--- config.mk ---
export PLATFORM = ihp-sg13g2
export DESIGN_NAME = tile_eoc_ctrl
export DESIGN_NICKNAME = d
export VERILOG_FILES = /design/src/rtl/tile_eoc_ctrl_pkg.sv /design/src/rtl/tile_eoc_ctrl_obi_regs.sv /design/src/rtl/tile_eoc_ctrl.sv
export SDC_FILE = /design/constraint.sdc
export NUM_CORES = 1
export LEC_CHECK = 0
export ABC_AREA = 1
export ABC_CLOCK_PERIOD_IN_PS = 2700
export BUFFER_PORTS_ARGS = -buffer_cell sg13g2_buf_1
export CORE_MARGIN = 24
export CORE_UTILIZATION = 55
export CTS_CLUSTER_SIZE = 8
export DETAILED_ROUTE_END_ITERATION = 8
export GPL_TIMING_DRIVEN = 0
export PLACE_DENSITY = 0.81
export SYNTH_ARGS = -nofsm -noshare
export SYNTH_HDL_FRONTEND = slang
export SYNTH_SLANG_ARGS = --single-unit
--- constraint.sdc ---
create_clock -name clk_i -period 2.7 [get_ports clk_i]
set_input_delay 0.405 -clock clk_i [delete_from_list [all_inputs] [get_ports clk_i]]
set_output_delay 0.405 -clock clk_i [all_outputs]
set_load 0.05 [all_outputs]
--- src/rtl/tile_eoc_ctrl_pkg.sv ---
// Shared types and constants for the tile boot / end-of-computation controller.
package tile_eoc_ctrl_pkg;

    typedef enum logic [1:0] {
        IDLE = 2'd0,
        BOOT = 2'd1,
        RUN  = 2'd2,
        DONE = 2'd3
    } state_e;

    // Register window: eight word slots, six of them populated.
    localparam int unsigned RegWindowBytes = 32'h20;
    localparam int unsigned NumRegs        = 6;

    // Word indices (byte offset >> 2) within the window.
    localparam logic [2:0] REG_EXIT     = 3'd0;
    localparam logic [2:0] REG_STATUS   = 3'd1;
    localparam logic [2:0] REG_BOOT     = 3'd2;
    localparam logic [2:0] REG_CYCLE_LO = 3'd3;
    localparam logic [2:0] REG_CYCLE_HI = 3'd4;
    localparam logic [2:0] REG_SCRATCH  = 3'd5;

    // STATUS register fields.
    localparam int unsigned STATUS_STATE_LSB = 0;
    localparam int unsigned STATUS_STATE_MSB = 1;

endpackage

--- src/rtl/tile_eoc_ctrl_obi_regs.sv ---
// OBI subordinate register file: decode, one-cycle response stage, scratch and
// CYCLE_HI shadow. EXIT writes are only flagged here; the FSM owns the code.
module tile_eoc_ctrl_obi_regs
    import tile_eoc_ctrl_pkg::*;
#(
    parameter int unsigned            AddrWidth = 32,
    parameter logic [AddrWidth-1:0]   BaseAddr  = '0
) (
    input  logic                 clk_i,
    input  logic                 rst_ni,
    input  logic                 obi_req_i,
    output logic                 obi_gnt_o,
    input  logic [AddrWidth-1:0] obi_addr_i,
    input  logic                 obi_we_i,
    input  logic [3:0]           obi_be_i,
    input  logic [31:0]          obi_wdata_i,
    output logic                 obi_rvalid_o,
    output logic [31:0]          obi_rdata_o,
    output logic                 obi_err_o,
    input  state_e               state_i,
    input  logic [31:0]          boot_addr_i,
    input  logic [63:0]          cycle_cnt_i,
    input  logic [31:0]          exit_code_i,
    output logic                 exit_wr_o
);

    logic [2:0]  reg_idx;
    logic        unused_addr_bits;
    logic [31:0] rdata_d, rdata_q;
    logic        err_d, err_q;
    logic        rvalid_q;
    logic [31:0] scratch_d, scratch_q;
    logic [31:0] shadow_d, shadow_q;

    // The window is 0x20-aligned, so subtracting the base only touches addr[4:2].
    assign reg_idx          = obi_addr_i[4:2] - BaseAddr[4:2];
    assign unused_addr_bits = ^{obi_addr_i[AddrWidth-1:5], obi_addr_i[1:0]};

    assign obi_gnt_o    = obi_req_i;
    assign obi_rvalid_o = rvalid_q;
    assign obi_rdata_o  = rdata_q;
    assign obi_err_o    = err_q;

    // Decode the current request into response data, error and side effects.
    always_comb begin
        rdata_d   = '0;
        err_d     = 1'b0;
        exit_wr_o = 1'b0;
        scratch_d = scratch_q;
        shadow_d  = shadow_q;
        if (obi_req_i) begin
            case (reg_idx)
                REG_EXIT: begin
                    if (!obi_we_i)             rdata_d   = exit_code_i;
                    else if (state_i == RUN)   exit_wr_o = 1'b1;
                    else                       err_d     = 1'b1;
                end
                REG_STATUS: begin
                    if (obi_we_i) err_d = 1'b1;
                    else          rdata_d[STATUS_STATE_MSB:STATUS_STATE_LSB] = state_i;
                end
                REG_BOOT: begin
                    if (obi_we_i) err_d   = 1'b1;
                    else          rdata_d = boot_addr_i;
                end
                REG_CYCLE_LO: begin
                    if (obi_we_i) begin
                        err_d = 1'b1;
                    end else begin
                        rdata_d  = cycle_cnt_i[31:0];
                        shadow_d = cycle_cnt_i[63:32];
                    end
                end
                REG_CYCLE_HI: begin
                    if (obi_we_i) err_d   = 1'b1;
                    else          rdata_d = shadow_q;
                end
                REG_SCRATCH: begin
                    if (obi_we_i) begin
                        for (int b = 0; b < 4; b++) begin
                            if (obi_be_i[b]) scratch_d[8*b +: 8] = obi_wdata_i[8*b +: 8];
                        end
                    end else begin
                        rdata_d = scratch_q;
                    end
                end
                default: err_d = 1'b1;
            endcase
        end
    end

    // Response stage and storage registers.
    always_ff @(posedge clk_i or negedge rst_ni) begin
        if (!rst_ni) begin
            rvalid_q  <= 1'b0;
            rdata_q   <= '0;
            err_q     <= 1'b0;
            scratch_q <= '0;
            shadow_q  <= '0;
        end else begin
            rvalid_q  <= obi_req_i;
            rdata_q   <= rdata_d;
            err_q     <= err_d;
            scratch_q <= scratch_d;
            shadow_q  <= shadow_d;
        end
    end

endmodule

--- src/rtl/tile_eoc_ctrl.sv ---
// Tile boot / end-of-computation controller.
//   state | meaning
//   IDLE  | waiting for the host fetch enable
//   BOOT  | boot address latched, one cycle before releasing the core
//   RUN   | core fetching, cycle counter running
//   DONE  | exit code latched, EOC raised, counter frozen
module tile_eoc_ctrl
    import tile_eoc_ctrl_pkg::*;
#(
    parameter int unsigned          AddrWidth = 32,
    parameter int unsigned          DataWidth = 32,
    parameter logic [AddrWidth-1:0] BaseAddr  = '0
) (
    input  logic                 clk_i,
    input  logic                 rst_ni,
    input  logic                 fetch_en_i,
    input  logic [31:0]          boot_addr_i,
    output logic                 core_fetch_en_o,
    output logic [31:0]          core_boot_addr_o,
    output logic                 eoc_o,
    output logic [DataWidth-1:0] exit_code_o,
    input  logic                 obi_req_i,
    output logic                 obi_gnt_o,
    input  logic [AddrWidth-1:0] obi_addr_i,
    input  logic                 obi_we_i,
    input  logic [3:0]           obi_be_i,
    input  logic [DataWidth-1:0] obi_wdata_i,
    output logic                 obi_rvalid_o,
    output logic [DataWidth-1:0] obi_rdata_o,
    output logic                 obi_err_o
);

    state_e      state_q, state_d;
    logic [31:0] boot_addr_q, boot_addr_d;
    logic [31:0] exit_code_q, exit_code_d;
    logic [63:0] cycle_q, cycle_d;
    logic        exit_wr;

    // Next state; a falling fetch enable always beats a same-cycle EXIT write.
    always_comb begin
        state_d     = state_q;
        boot_addr_d = boot_addr_q;
        exit_code_d = exit_code_q;
        cycle_d     = cycle_q;
        case (state_q)
            IDLE: begin
                if (fetch_en_i) begin
                    boot_addr_d = boot_addr_i;
                    cycle_d     = '0;
                    state_d     = BOOT;
                end
            end
            BOOT: state_d = fetch_en_i ? RUN : IDLE;
            RUN: begin
                cycle_d = cycle_q + 64'd1;
                if (!fetch_en_i) begin
                    state_d = IDLE;
                end else if (exit_wr) begin
                    exit_code_d = obi_wdata_i;
                    state_d     = DONE;
                end
            end
            DONE: begin
                if (!fetch_en_i) state_d = IDLE;
            end
            default: state_d = IDLE;
        endcase
    end

    // FSM, boot address, exit code and cycle counter registers.
    always_ff @(posedge clk_i or negedge rst_ni) begin
        if (!rst_ni) begin
            state_q     <= IDLE;
            boot_addr_q <= '0;
            exit_code_q <= '0;
            cycle_q     <= '0;
        end else begin
            state_q     <= state_d;
            boot_addr_q <= boot_addr_d;
            exit_code_q <= exit_code_d;
            cycle_q     <= cycle_d;
        end
    end

    assign core_fetch_en_o  = (state_q == RUN) || (state_q == DONE);
    assign eoc_o            = (state_q == DONE);
    assign core_boot_addr_o = boot_addr_q;
    assign exit_code_o      = exit_code_q;

    tile_eoc_ctrl_obi_regs #(
        .AddrWidth (AddrWidth),
        .BaseAddr  (BaseAddr)
    ) u_obi_regs (
        .clk_i        (clk_i),
        .rst_ni       (rst_ni),
        .obi_req_i    (obi_req_i),
        .obi_gnt_o    (obi_gnt_o),
        .obi_addr_i   (obi_addr_i),
        .obi_we_i     (obi_we_i),
        .obi_be_i     (obi_be_i),
        .obi_wdata_i  (obi_wdata_i),
        .obi_rvalid_o (obi_rvalid_o),
        .obi_rdata_o  (obi_rdata_o),
        .obi_err_o    (obi_err_o),
        .state_i      (state_q),
        .boot_addr_i  (boot_addr_q),
        .cycle_cnt_i  (cycle_q),
        .exit_code_i  (exit_code_q),
        .exit_wr_o    (exit_wr)
    );

endmodule
--- ihp-sg13g2_excerpts/config.mk ---
# Some lines of ihp-sg13g2/config.mk
# A value set with ?= is a default, which the design's own settings replace.
export DONT_USE_CELLS += \
sg13g2_lgcp_1 \
sg13g2_sighold \
sg13g2_slgcp_1 \
sg13g2_dfrbp_2
export IO_PLACER_V ?= Metal2
export IO_PLACER_H ?= Metal3
export CORE_MARGIN ?= 17.5
export PLACE_DENSITY ?= 0.65
export MIN_ROUTING_LAYER    ?= Metal2
export MAX_ROUTING_LAYER    ?= Metal5
--- ihp-sg13g2_excerpts/tech.lef ---
# Some lines of ihp-sg13g2/lef/sg13g2_tech.lef
LAYER Metal2
  TYPE ROUTING ;
  DIRECTION VERTICAL ;
  PITCH 0.48 ;
  WIDTH 0.20 ;
END Metal2
LAYER Metal3
  TYPE ROUTING ;
  DIRECTION HORIZONTAL ;
  PITCH 0.42 ;
  WIDTH 0.20 ;
END Metal3
LAYER Metal4
  TYPE ROUTING ;
  DIRECTION VERTICAL ;
  PITCH 0.48 ;
  WIDTH 0.20 ;
END Metal4
LAYER Metal5
  TYPE ROUTING ;
  DIRECTION HORIZONTAL ;
  PITCH 0.42 ;
  WIDTH 0.20 ;
END Metal5
# Some lines of ihp-sg13g2/lef/sg13g2_stdcell.lef
SITE CoreSite
  CLASS CORE ;
  SIZE 0.48 BY 3.78 ;
END CoreSite
--- ihp-sg13g2_excerpts/setRC.tcl ---
# Some lines of ihp-sg13g2/setRC.tcl
# Resistance in kohm and capacitance in pF, per um of wire. Final timing uses extracted values instead.
set_layer_rc -layer Metal2 -resistance 2.53519E-03 -capacitance 1.69121E-04
set_layer_rc -layer Metal3 -resistance 1.54329E-03 -capacitance 1.82832E-04
set_layer_rc -layer Metal4 -resistance 6.31424E-04 -capacitance 1.66454E-04
set_layer_rc -layer Metal5 -resistance 6.84051E-04 -capacitance 8.57431E-05
set_wire_rc -signal -resistance 2.07259E-03 -capacitance 1.73072E-04
set_wire_rc -clock -resistance 2.48603E-03 -capacitance 1.44812E-04
--- ihp-sg13g2_excerpts/cells.lib ---
/* Parts of the Liberty data used for synthesis and timing (excerpt, values as in the source).
   Cells: for some kinds of gate, the type with the most total area after synthesis. It also covers
   part of the worst setup path after synthesis. Delay tables are given for some arcs of that path.
   Everything else is left out. */
/* ihp-sg13g2/lib/sg13g2_stdcell_typ_1p20V_25C.lib */
library (sg13g2_stdcell_typ_1p20V_25C) {
  delay_model : table_lookup;
  capacitive_load_unit (1,pf);
  leakage_power_unit : "1pW";
  time_unit : "1ns";
  voltage_unit : "1V";
  nom_temperature : 25;
  nom_voltage : 1.2;
  operating_conditions (sg13g2_stdcell_typ_1p20V_25C) {
    process : 1;
    temperature : 25;
    voltage : 1.2;
  }
  lu_table_template (TIMING_DELAY_7x7ds1) {
    variable_1 : input_net_transition;
    variable_2 : total_output_net_capacitance;
  }
  cell (sg13g2_dfrbpq_1) {
    area : 48.9888;
    cell_leakage_power : 510.516;
    pin (Q) {
      direction : "output";
      function : "IQ";
      max_capacitance : 0.3;
    }
    pin (CLK) {
      direction : "input";
      capacitance : 0.00276968;
      rise_capacitance : 0.00296935;
      fall_capacitance : 0.00253673;
    }
    pin (D) {
      direction : "input";
      capacitance : 0.00141962;
      rise_capacitance : 0.00140953;
      fall_capacitance : 0.00142972;
    }
    pin (RESET_B) {
      direction : "input";
      capacitance : 0.00508666;
      rise_capacitance : 0.00509659;
      fall_capacitance : 0.00507838;
    }
    ff (IQ,IQN) {
      clear : "RESET_B'";
      clocked_on : "CLK";
      next_state : "D";
    }
  }
  cell (sg13g2_nand2_1) {
    area : 7.2576;
    cell_leakage_power : 81.2456;
    pin (Y) {
      direction : "output";
      function : "!(A*B)";
      max_capacitance : 0.3;
    }
    pin (A) {
      direction : "input";
      capacitance : 0.00288593;
      rise_capacitance : 0.00292764;
      fall_capacitance : 0.00284422;
    }
    pin (B) {
      direction : "input";
      capacitance : 0.00297812;
      rise_capacitance : 0.00309603;
      fall_capacitance : 0.0028602;
    }
  }
  cell (sg13g2_nand2_2) {
    area : 10.8864;
    pin (Y) {
      direction : "output";
      function : "!(A*B)";
      max_capacitance : 0.6;
      timing () {
        related_pin : "A";
        timing_sense : negative_unate;
        timing_type : combinational;
        cell_rise (TIMING_DELAY_7x7ds1) {
          index_1 ("0.0186, 0.0966, 0.174, 0.3294, 0.6408, 1.263, 2.5074");
          index_2 ("0.001, 0.0468, 0.078, 0.1296, 0.216, 0.36, 0.6");
          values ( \
            "0.0204448, 0.0866931, 0.130066, 0.201709, 0.321519, 0.521535, 0.854174", \
            "0.0389719, 0.129352, 0.17423, 0.246253, 0.366263, 0.566894, 0.898911", \
            "0.0479238, 0.162963, 0.213153, 0.287989, 0.408361, 0.608127, 0.94122", \
            "0.0586559, 0.215349, 0.278572, 0.365618, 0.493871, 0.696396, 1.0294", \
            "0.0700427, 0.290943, 0.376267, 0.490198, 0.644725, 0.866484, 1.20814", \
            "0.0791267, 0.387389, 0.510154, 0.665455, 0.870482, 1.14542, 1.53377", \
            "0.0791996, 0.503868, 0.678895, 0.90381, 1.19155, 1.56492, 2.05927" \
          );
        }
      }
    }
    pin (A) {
      direction : "input";
      capacitance : 0.00559162;
      rise_capacitance : 0.00568422;
      fall_capacitance : 0.00549903;
    }
    pin (B) {
      direction : "input";
      capacitance : 0.00571313;
      rise_capacitance : 0.00595231;
      fall_capacitance : 0.00547395;
    }
  }
  cell (sg13g2_nor2_2) {
    area : 10.8864;
    pin (Y) {
      direction : "output";
      function : "!(A+B)";
      max_capacitance : 0.3;
      timing () {
        related_pin : "A";
        timing_sense : negative_unate;
        timing_type : combinational;
        cell_rise (TIMING_DELAY_7x7ds1) {
          index_1 ("0.0186, 0.0966, 0.174, 0.3294, 0.6408, 1.263, 2.5074");
          index_2 ("0.001, 0.0234, 0.039, 0.0648, 0.108, 0.18, 0.3");
          values ( \
            "0.0393946, 0.106203, 0.15156, 0.226241, 0.351065, 0.55913, 0.905332", \
            "0.0627281, 0.136898, 0.183051, 0.258155, 0.383367, 0.591488, 0.938075", \
            "0.0745904, 0.16073, 0.209575, 0.286174, 0.411712, 0.620061, 0.966714", \
            "0.0886413, 0.198483, 0.254663, 0.338018, 0.468399, 0.678387, 1.02547", \
            "0.103554, 0.253653, 0.325128, 0.424193, 0.570256, 0.792368, 1.14477", \
            "0.12346, 0.326083, 0.422011, 0.551189, 0.728166, 0.984079, 1.36435", \
            "0.151259, 0.4223, 0.551574, 0.725507, 0.961217, 1.27751, 1.72753" \
          );
        }
      }
    }
    pin (A) {
      direction : "input";
      capacitance : 0.00580332;
      rise_capacitance : 0.0057576;
      fall_capacitance : 0.00584904;
    }
    pin (B) {
      direction : "input";
      capacitance : 0.00560432;
      rise_capacitance : 0.00575112;
      fall_capacitance : 0.00545751;
    }
  }
  cell (sg13g2_o21ai_1) {
    area : 9.072;
    cell_leakage_power : 126.64;
    pin (Y) {
      direction : "output";
      function : "!((A1+A2)*B1)";
      max_capacitance : 0.3;
    }
    pin (A1) {
      direction : "input";
      capacitance : 0.00337155;
      rise_capacitance : 0.00346418;
      fall_capacitance : 0.00327892;
    }
    pin (A2) {
      direction : "input";
      capacitance : 0.0033406;
      rise_capacitance : 0.00352754;
      fall_capacitance : 0.00315366;
    }
    pin (B1) {
      direction : "input";
      capacitance : 0.00320963;
      rise_capacitance : 0.00329962;
      fall_capacitance : 0.00311964;
    }
  }
}
* Cells and area after synthesis, for the excerpt's cell types
Cells by type:
- dfrbpq_1 | count 228, area 11169.4 µm²
- nand2_1 | count 142, area 1030.6 µm²
- o21ai_1 | count 99, area 898.1 µm²
- nand2_2 | count 8, area 87.1 µm²
- nor2_2 | count 4, area 43.5 µm²
- other types (22) | count 616, area 5432.2 µm²
- all cells | count 1097, area 18661.0 µm²

* Worst setup path after synthesis, arc by arc
OpenSTA, ideal clock, no wires.
Launch: kind register to register, clock arrival at the launching flip-flop 0.0000 ns
Arcs:
- dfrbpq_1 | pins CLK to Q, edges rise to rise, input transition 0.0000 ns, load 0.0152 pF, cell delay 0.1886 ns, output arrival 0.1886 ns
- nand2_2 | pins B to Y, edges rise to fall, input transition 0.0716 ns, load 0.0089 pF, cell delay 0.0684 ns, output arrival 0.2570 ns
- nor2_2 | pins A to Y, edges fall to rise, input transition 0.0450 ns, load 0.0119 pF, cell delay 0.0811 ns, output arrival 0.3381 ns
- nand3_1 | pins A to Y, edges rise to fall, input transition 0.0692 ns, load 0.0139 pF, cell delay 0.1433 ns, output arrival 0.4814 ns
- nor3_2 | pins C to Y, edges fall to rise, input transition 0.1409 ns, load 0.0117 pF, cell delay 0.1299 ns, output arrival 0.6113 ns
- nand4_1 | pins A to Y, edges rise to fall, input transition 0.1249 ns, load 0.0036 pF, cell delay 0.1118 ns, output arrival 0.7231 ns
- buf_4 | pins A to X, edges fall to fall, input transition 0.0926 ns, load 0.0198 pF, cell delay 0.1112 ns, output arrival 0.8342 ns
- nor3_2 | pins C to Y, edges fall to rise, input transition 0.0324 ns, load 0.0086 pF, cell delay 0.0849 ns, output arrival 0.9192 ns
- nand2_2 | pins A to Y, edges rise to fall, input transition 0.0948 ns, load 0.0082 pF, cell delay 0.0672 ns, output arrival 0.9864 ns
- nor3_2 | pins C to Y, edges fall to rise, input transition 0.0516 ns, load 0.0146 pF, cell delay 0.1183 ns, output arrival 1.1047 ns
- nand2_2 | pins A to Y, edges rise to fall, input transition 0.1298 ns, load 0.0143 pF, cell delay 0.0920 ns, output arrival 1.1967 ns
- nor2_2 | pins B to Y, edges fall to rise, input transition 0.0723 ns, load 0.0144 pF, cell delay 0.0917 ns, output arrival 1.2884 ns
- nand2_2 | pins A to Y, edges rise to fall, input transition 0.0841 ns, load 0.0083 pF, cell delay 0.0641 ns, output arrival 1.3525 ns
- nor2_2 | pins B to Y, edges fall to rise, input transition 0.0484 ns, load 0.0058 pF, cell delay 0.0547 ns, output arrival 1.4072 ns
- nand4_1 | pins A to Y, edges rise to fall, input transition 0.0473 ns, load 0.0143 pF, cell delay 0.1747 ns, output arrival 1.5819 ns
- nor2_2 | pins B to Y, edges fall to rise, input transition 0.1911 ns, load 0.0146 pF, cell delay 0.1260 ns, output arrival 1.7079 ns
- nand2_2 | pins A to Y, edges rise to fall, input transition 0.1056 ns, load 0.0083 pF, cell delay 0.0699 ns, output arrival 1.7779 ns
- nand2_2 | pins A to Y, edges fall to rise, input transition 0.0522 ns, load 0.0027 pF, cell delay 0.0313 ns, output arrival 1.8092 ns
- nor2b_2 | pins B_N to Y, edges rise to rise, input transition 0.0239 ns, load 0.0014 pF, cell delay 0.0824 ns, output arrival 1.8915 ns
End of the path: data arrival time 1.8915 ns, required time 2.5805 ns, path slack 0.6889 ns

==> run_results.csv <==
group,metric,value,unit
timing,finalCritPeriodShare,93.0,%
synthesis,postSynthAreaPerCell,17.0,um^2
finish,drive_above_1_share,4.48,%
worst_setup_path,path_cells,"nand2_2, nor2_2, nand3_1, nor3_2, nand4_1, buf_4, nor3_2, nand2_2, nor3_2, nand2_2, nor2_2, nand3_1, nor2b_2, nand2_2, inv_1, nand2_1, nor2_1, nor2_1, nor3_1",
timing,worst_pin_slew,0.413,ns
detailed_routing,drt-initial-drc-count,776,
clocking,h-tree-depth,3,
timing,fmax,398,MHz
detailed_routing,dr.pass1.iters,4,
timing,fin_worst_skew,0.00916,ns
worst_setup_path,cp_slowest_cell,"dfrbpq_1",
clocking,clk_latency,0.29,ns
worst_setup_path,critPathKind,"register to register",
worst_setup_path,start_kind,"register",
timing,hold_viol_final,0,
worst_setup_path,critPathMaxStageDelay,0.23,ns
floorplanning,n_tap_cell,0,
clocking,cts_tree,"built",
timing,drv_slew,0,
synthesis,synth-simple-area-share,16.4,%
worst_setup_path,reg2reg_depth,19,
finish,antenna_cells,0,
detailed_routing,post-route-drc-count,0,
worst_setup_path,worstPathRequired,2.86,ns
timing,setup_tns,0,ns
worst_setup_path,critPathTopFamily,"simple AND/OR/NAND/NOR gates",
timing,drv_fanout,0,
worst_setup_path,reg2reg_from,"cycle_q[1]",
grt,grtUsageTotal,11.7,%
worst_setup_path,cp-end-kind,"register",
worst_setup_path,critical_path_arrival,2.67,ns
power_and_ir_drop,p_sw,1.90,mW
synthesis,synthFlopType,"dfrbpq_1",
power_and_ir_drop,combPwrFrac,10.3,%
grt,grt_first_pass_wirelength,71600,um
detailed_routing,postRouteWirelength,48700,um
synthesis,synth_seq_cells,228,
finish,finalNetCount,1509,
detailed_routing,wl_metal3,21400,um
worst_setup_path,worstSetupEndpoint,"cycle_q[55]",
grt,grt_max_degree,9,
floorplanning,die_y,232,um
detailed_routing,ant_nets,0,
clocking,clk_pin_slew,0.02,ns
worst_setup_path,cp_common_cell,"nand2_2",
placed_design,place_ws,0.154,ns
placed_design,portBuffers,174,
detailed_routing,wl_per_cell,34.6,um
clocking,clock-sinks,228,
timing,maxSlewHeadroom,83.5,%
finish,final_util,66.8,%
power_and_ir_drop,powerDensity,413,mW/mm^2
clocking,clock_path_buffers,3,
power_and_ir_drop,peakVddDrop,0.00525,V
synthesis,synth_warnings,1,
power_and_ir_drop,pwr-share-clk,32.4,%
placed_design,globalplace.congestion,0.590,
detailed_routing,wl_metal4,3480,um
placed_design,dp_hpwl,38500,um
detailed_routing,via_per_inst,6.85,
floorplanning,std_cell_rows,48,
timing,finalSetupViolCount,0,
floorplanning,io_pins,206,
synthesis,synth_cells,1097,
floorplanning,die_x,232,um
clocking,hold_buffers,0,
power_and_ir_drop,p_int,7.29,mW
power_and_ir_drop,swShare,20.7,%
floorplanning,start_util,56.0,%
clocking,cts_made_buffers,38,
detailed_routing,detailroute.via_count,9626,
clocking,cts-root-buf,"buf_8",
grt,grt_pass1_vias,9175,
hold_path,min_path_type,"input port to register",
run_status,outcome,"finished, final reports clean",
worst_setup_path,r2r-end,"cycle_q[55]",
worst_setup_path,startpoint,"cycle_q[1]",
synthesis,synthDistinctLibCells,27,
floorplanning,core_area,0.0334,mm^2
power_and_ir_drop,total_leakage_power,845,nW
grt,gr-total-overflow,0,
job,cap_violations,0,
timing,fin_ws,0.188,ns
worst_setup_path,crit_buf_inv,2,
synthesis,yosysSeqAreaShare,59.9,%
worst_setup_path,cp_num_cells,19,
floorplanning,die_area,0.0539,mm^2
grt,antenna_found_initial,0,
synthesis,synth_area,0.0187,mm^2
timing,holdWs,0.271,ns
worst_setup_path,crit_fanout,6,
power_and_ir_drop,power_frac_seq,57.2,%
timing,fin_crit,2.51,ns
finish,area_growth,19.4,%
synthesis,synth_compound_area_share,14.1,%
synthesis,synthesis.nets,1202,
hold_path,min_from,"obi_req_i",
synthesis,synth.area.mux_share,3.40,%
detailed_routing,wl_metal2,23600,um
synthesis,synthXorXnorAreaFrac,0.0778,%
synthesis,synth_comb_area_leader,"simple AND/OR/NAND/NOR gates",
worst_setup_path,regToRegSetupSlack,0.19,ns
## metal layers
layer	up-vias	part of all wire [%]	GRT usage (%)
Metal1	4497	-	-
Metal2	4605	48	29.3
Metal3	514	44	18.1
Metal4	10	7.1	0.450
Metal5	-	0.35	0.0767
## synthesized netlist by cell type (21+ instances only)
library cell | instances | area, um^2
a21oi_1 | 97 | 880
nor3_1 | 42 | 381
nand3_1 | 31 | 281
nand2_1 | 142 | 1030
mux2_1 | 35 | 635
inv_1 | 120 | 653
a22oi_1 | 50 | 542
buf_1 | 64 | 464
dfrbpq_1 | 228 | 11200
a221oi_1 | 21 | 305
o21ai_1 | 99 | 898
nor2_1 | 110 | 798
## registers in the layout (all words and copies together) (netlist names)
register / count
core_boot_addr_o: 32
cycle_q: 64
exit_code_o: 32
state_q: 2
u_obi_regs.obi_err_o: 1
u_obi_regs.obi_rdata_o: 32
u_obi_regs.obi_rvalid_o: 1
u_obi_regs.scratch_q: 32
u_obi_regs.shadow_q: 32
## final cells by class
cell class,count,area [um^2]
Buffer,66,488
Multi-Input combinational cell,683,6360
Fill cell,1506,11100
Sequential cell,228,11200
Timing Repair Buffer,267,1950
Clock inverter,1,10.9
Inverter,120,653
Clock buffer,41,1660
## kinds of logic after synthesis
logic type | Yosys count
AND/OR/NAND/NOR | 379
flip-flops | 228
multiplexers | 35
XOR/XNOR | 1
buffers and inverters | 186
AO/OA/AOI/OAI | 268
## worst min-delay path by stage
stage	to	slack [ns]	depth (start not counted)
final	u_obi_regs.obi_rvalid_o	0.27	1
after global routing	u_obi_regs.obi_rvalid_o	0.26	1
after CTS	u_obi_regs.obi_rvalid_o	0.25	1
after detailed placement	u_obi_regs.scratch_q[17]	0.28	2
after global placement	cycle_q[60]	0.27	2
after floorplan	cycle_q[56]	0.26	1
## metrics by stage
step	instances	instance area [um^2]	total power, mW
finish	1406	22300	9.20
global route	1406	22300	9.39
CTS	1401	22200	9.17
detailed placement	1359	20600	6.23
global placement	1271	19900	6.23
floorplan	1097	18700	5.80
## power groups by stage
stage / registers [mW] / clock network (mW) / logic [mW]
floorplan: 5.49 / 0 / 0.317
global placement: 5.36 / 0 / 0.873
detailed placement: 5.29 / 0 / 0.937
CTS: 5.26 / 2.96 / 0.947
global route: 5.29 / 3.09 / 1.02
finish: 5.26 / 2.98 / 0.950
## placed cells by master (no fill, tap or decap), types with 5 or more instances in the layout
cell type | synthesis | final
a21oi_1 | 97 | 97
a221oi_1 | 21 | 21
a22oi_1 | 50 | 50
and2_1 | 7 | 7
buf_1 | 64 | 330
buf_16 | 0 | 32
buf_8 | 0 | 9
dfrbpq_1 | 228 | 228
inv_1 | 120 | 120
mux2_1 | 35 | 35
nand2_1 | 142 | 142
nand2_2 | 8 | 8
nand2b_1 | 5 | 5
nand3_1 | 31 | 31
nand4_1 | 10 | 10
nor2_1 | 110 | 110
nor2b_1 | 10 | 10
nor3_1 | 42 | 41
o21ai_1 | 99 | 99
## what timing repair did
action | CTS | global route
setup buffers | 0 | 5
gates resized for setup | 0 | 1
endpoints found under the hold margin | 0 | 0
setup endpoints to repair | 0 | 8
No activity file was read; power rests on OpenSTA's default activity.
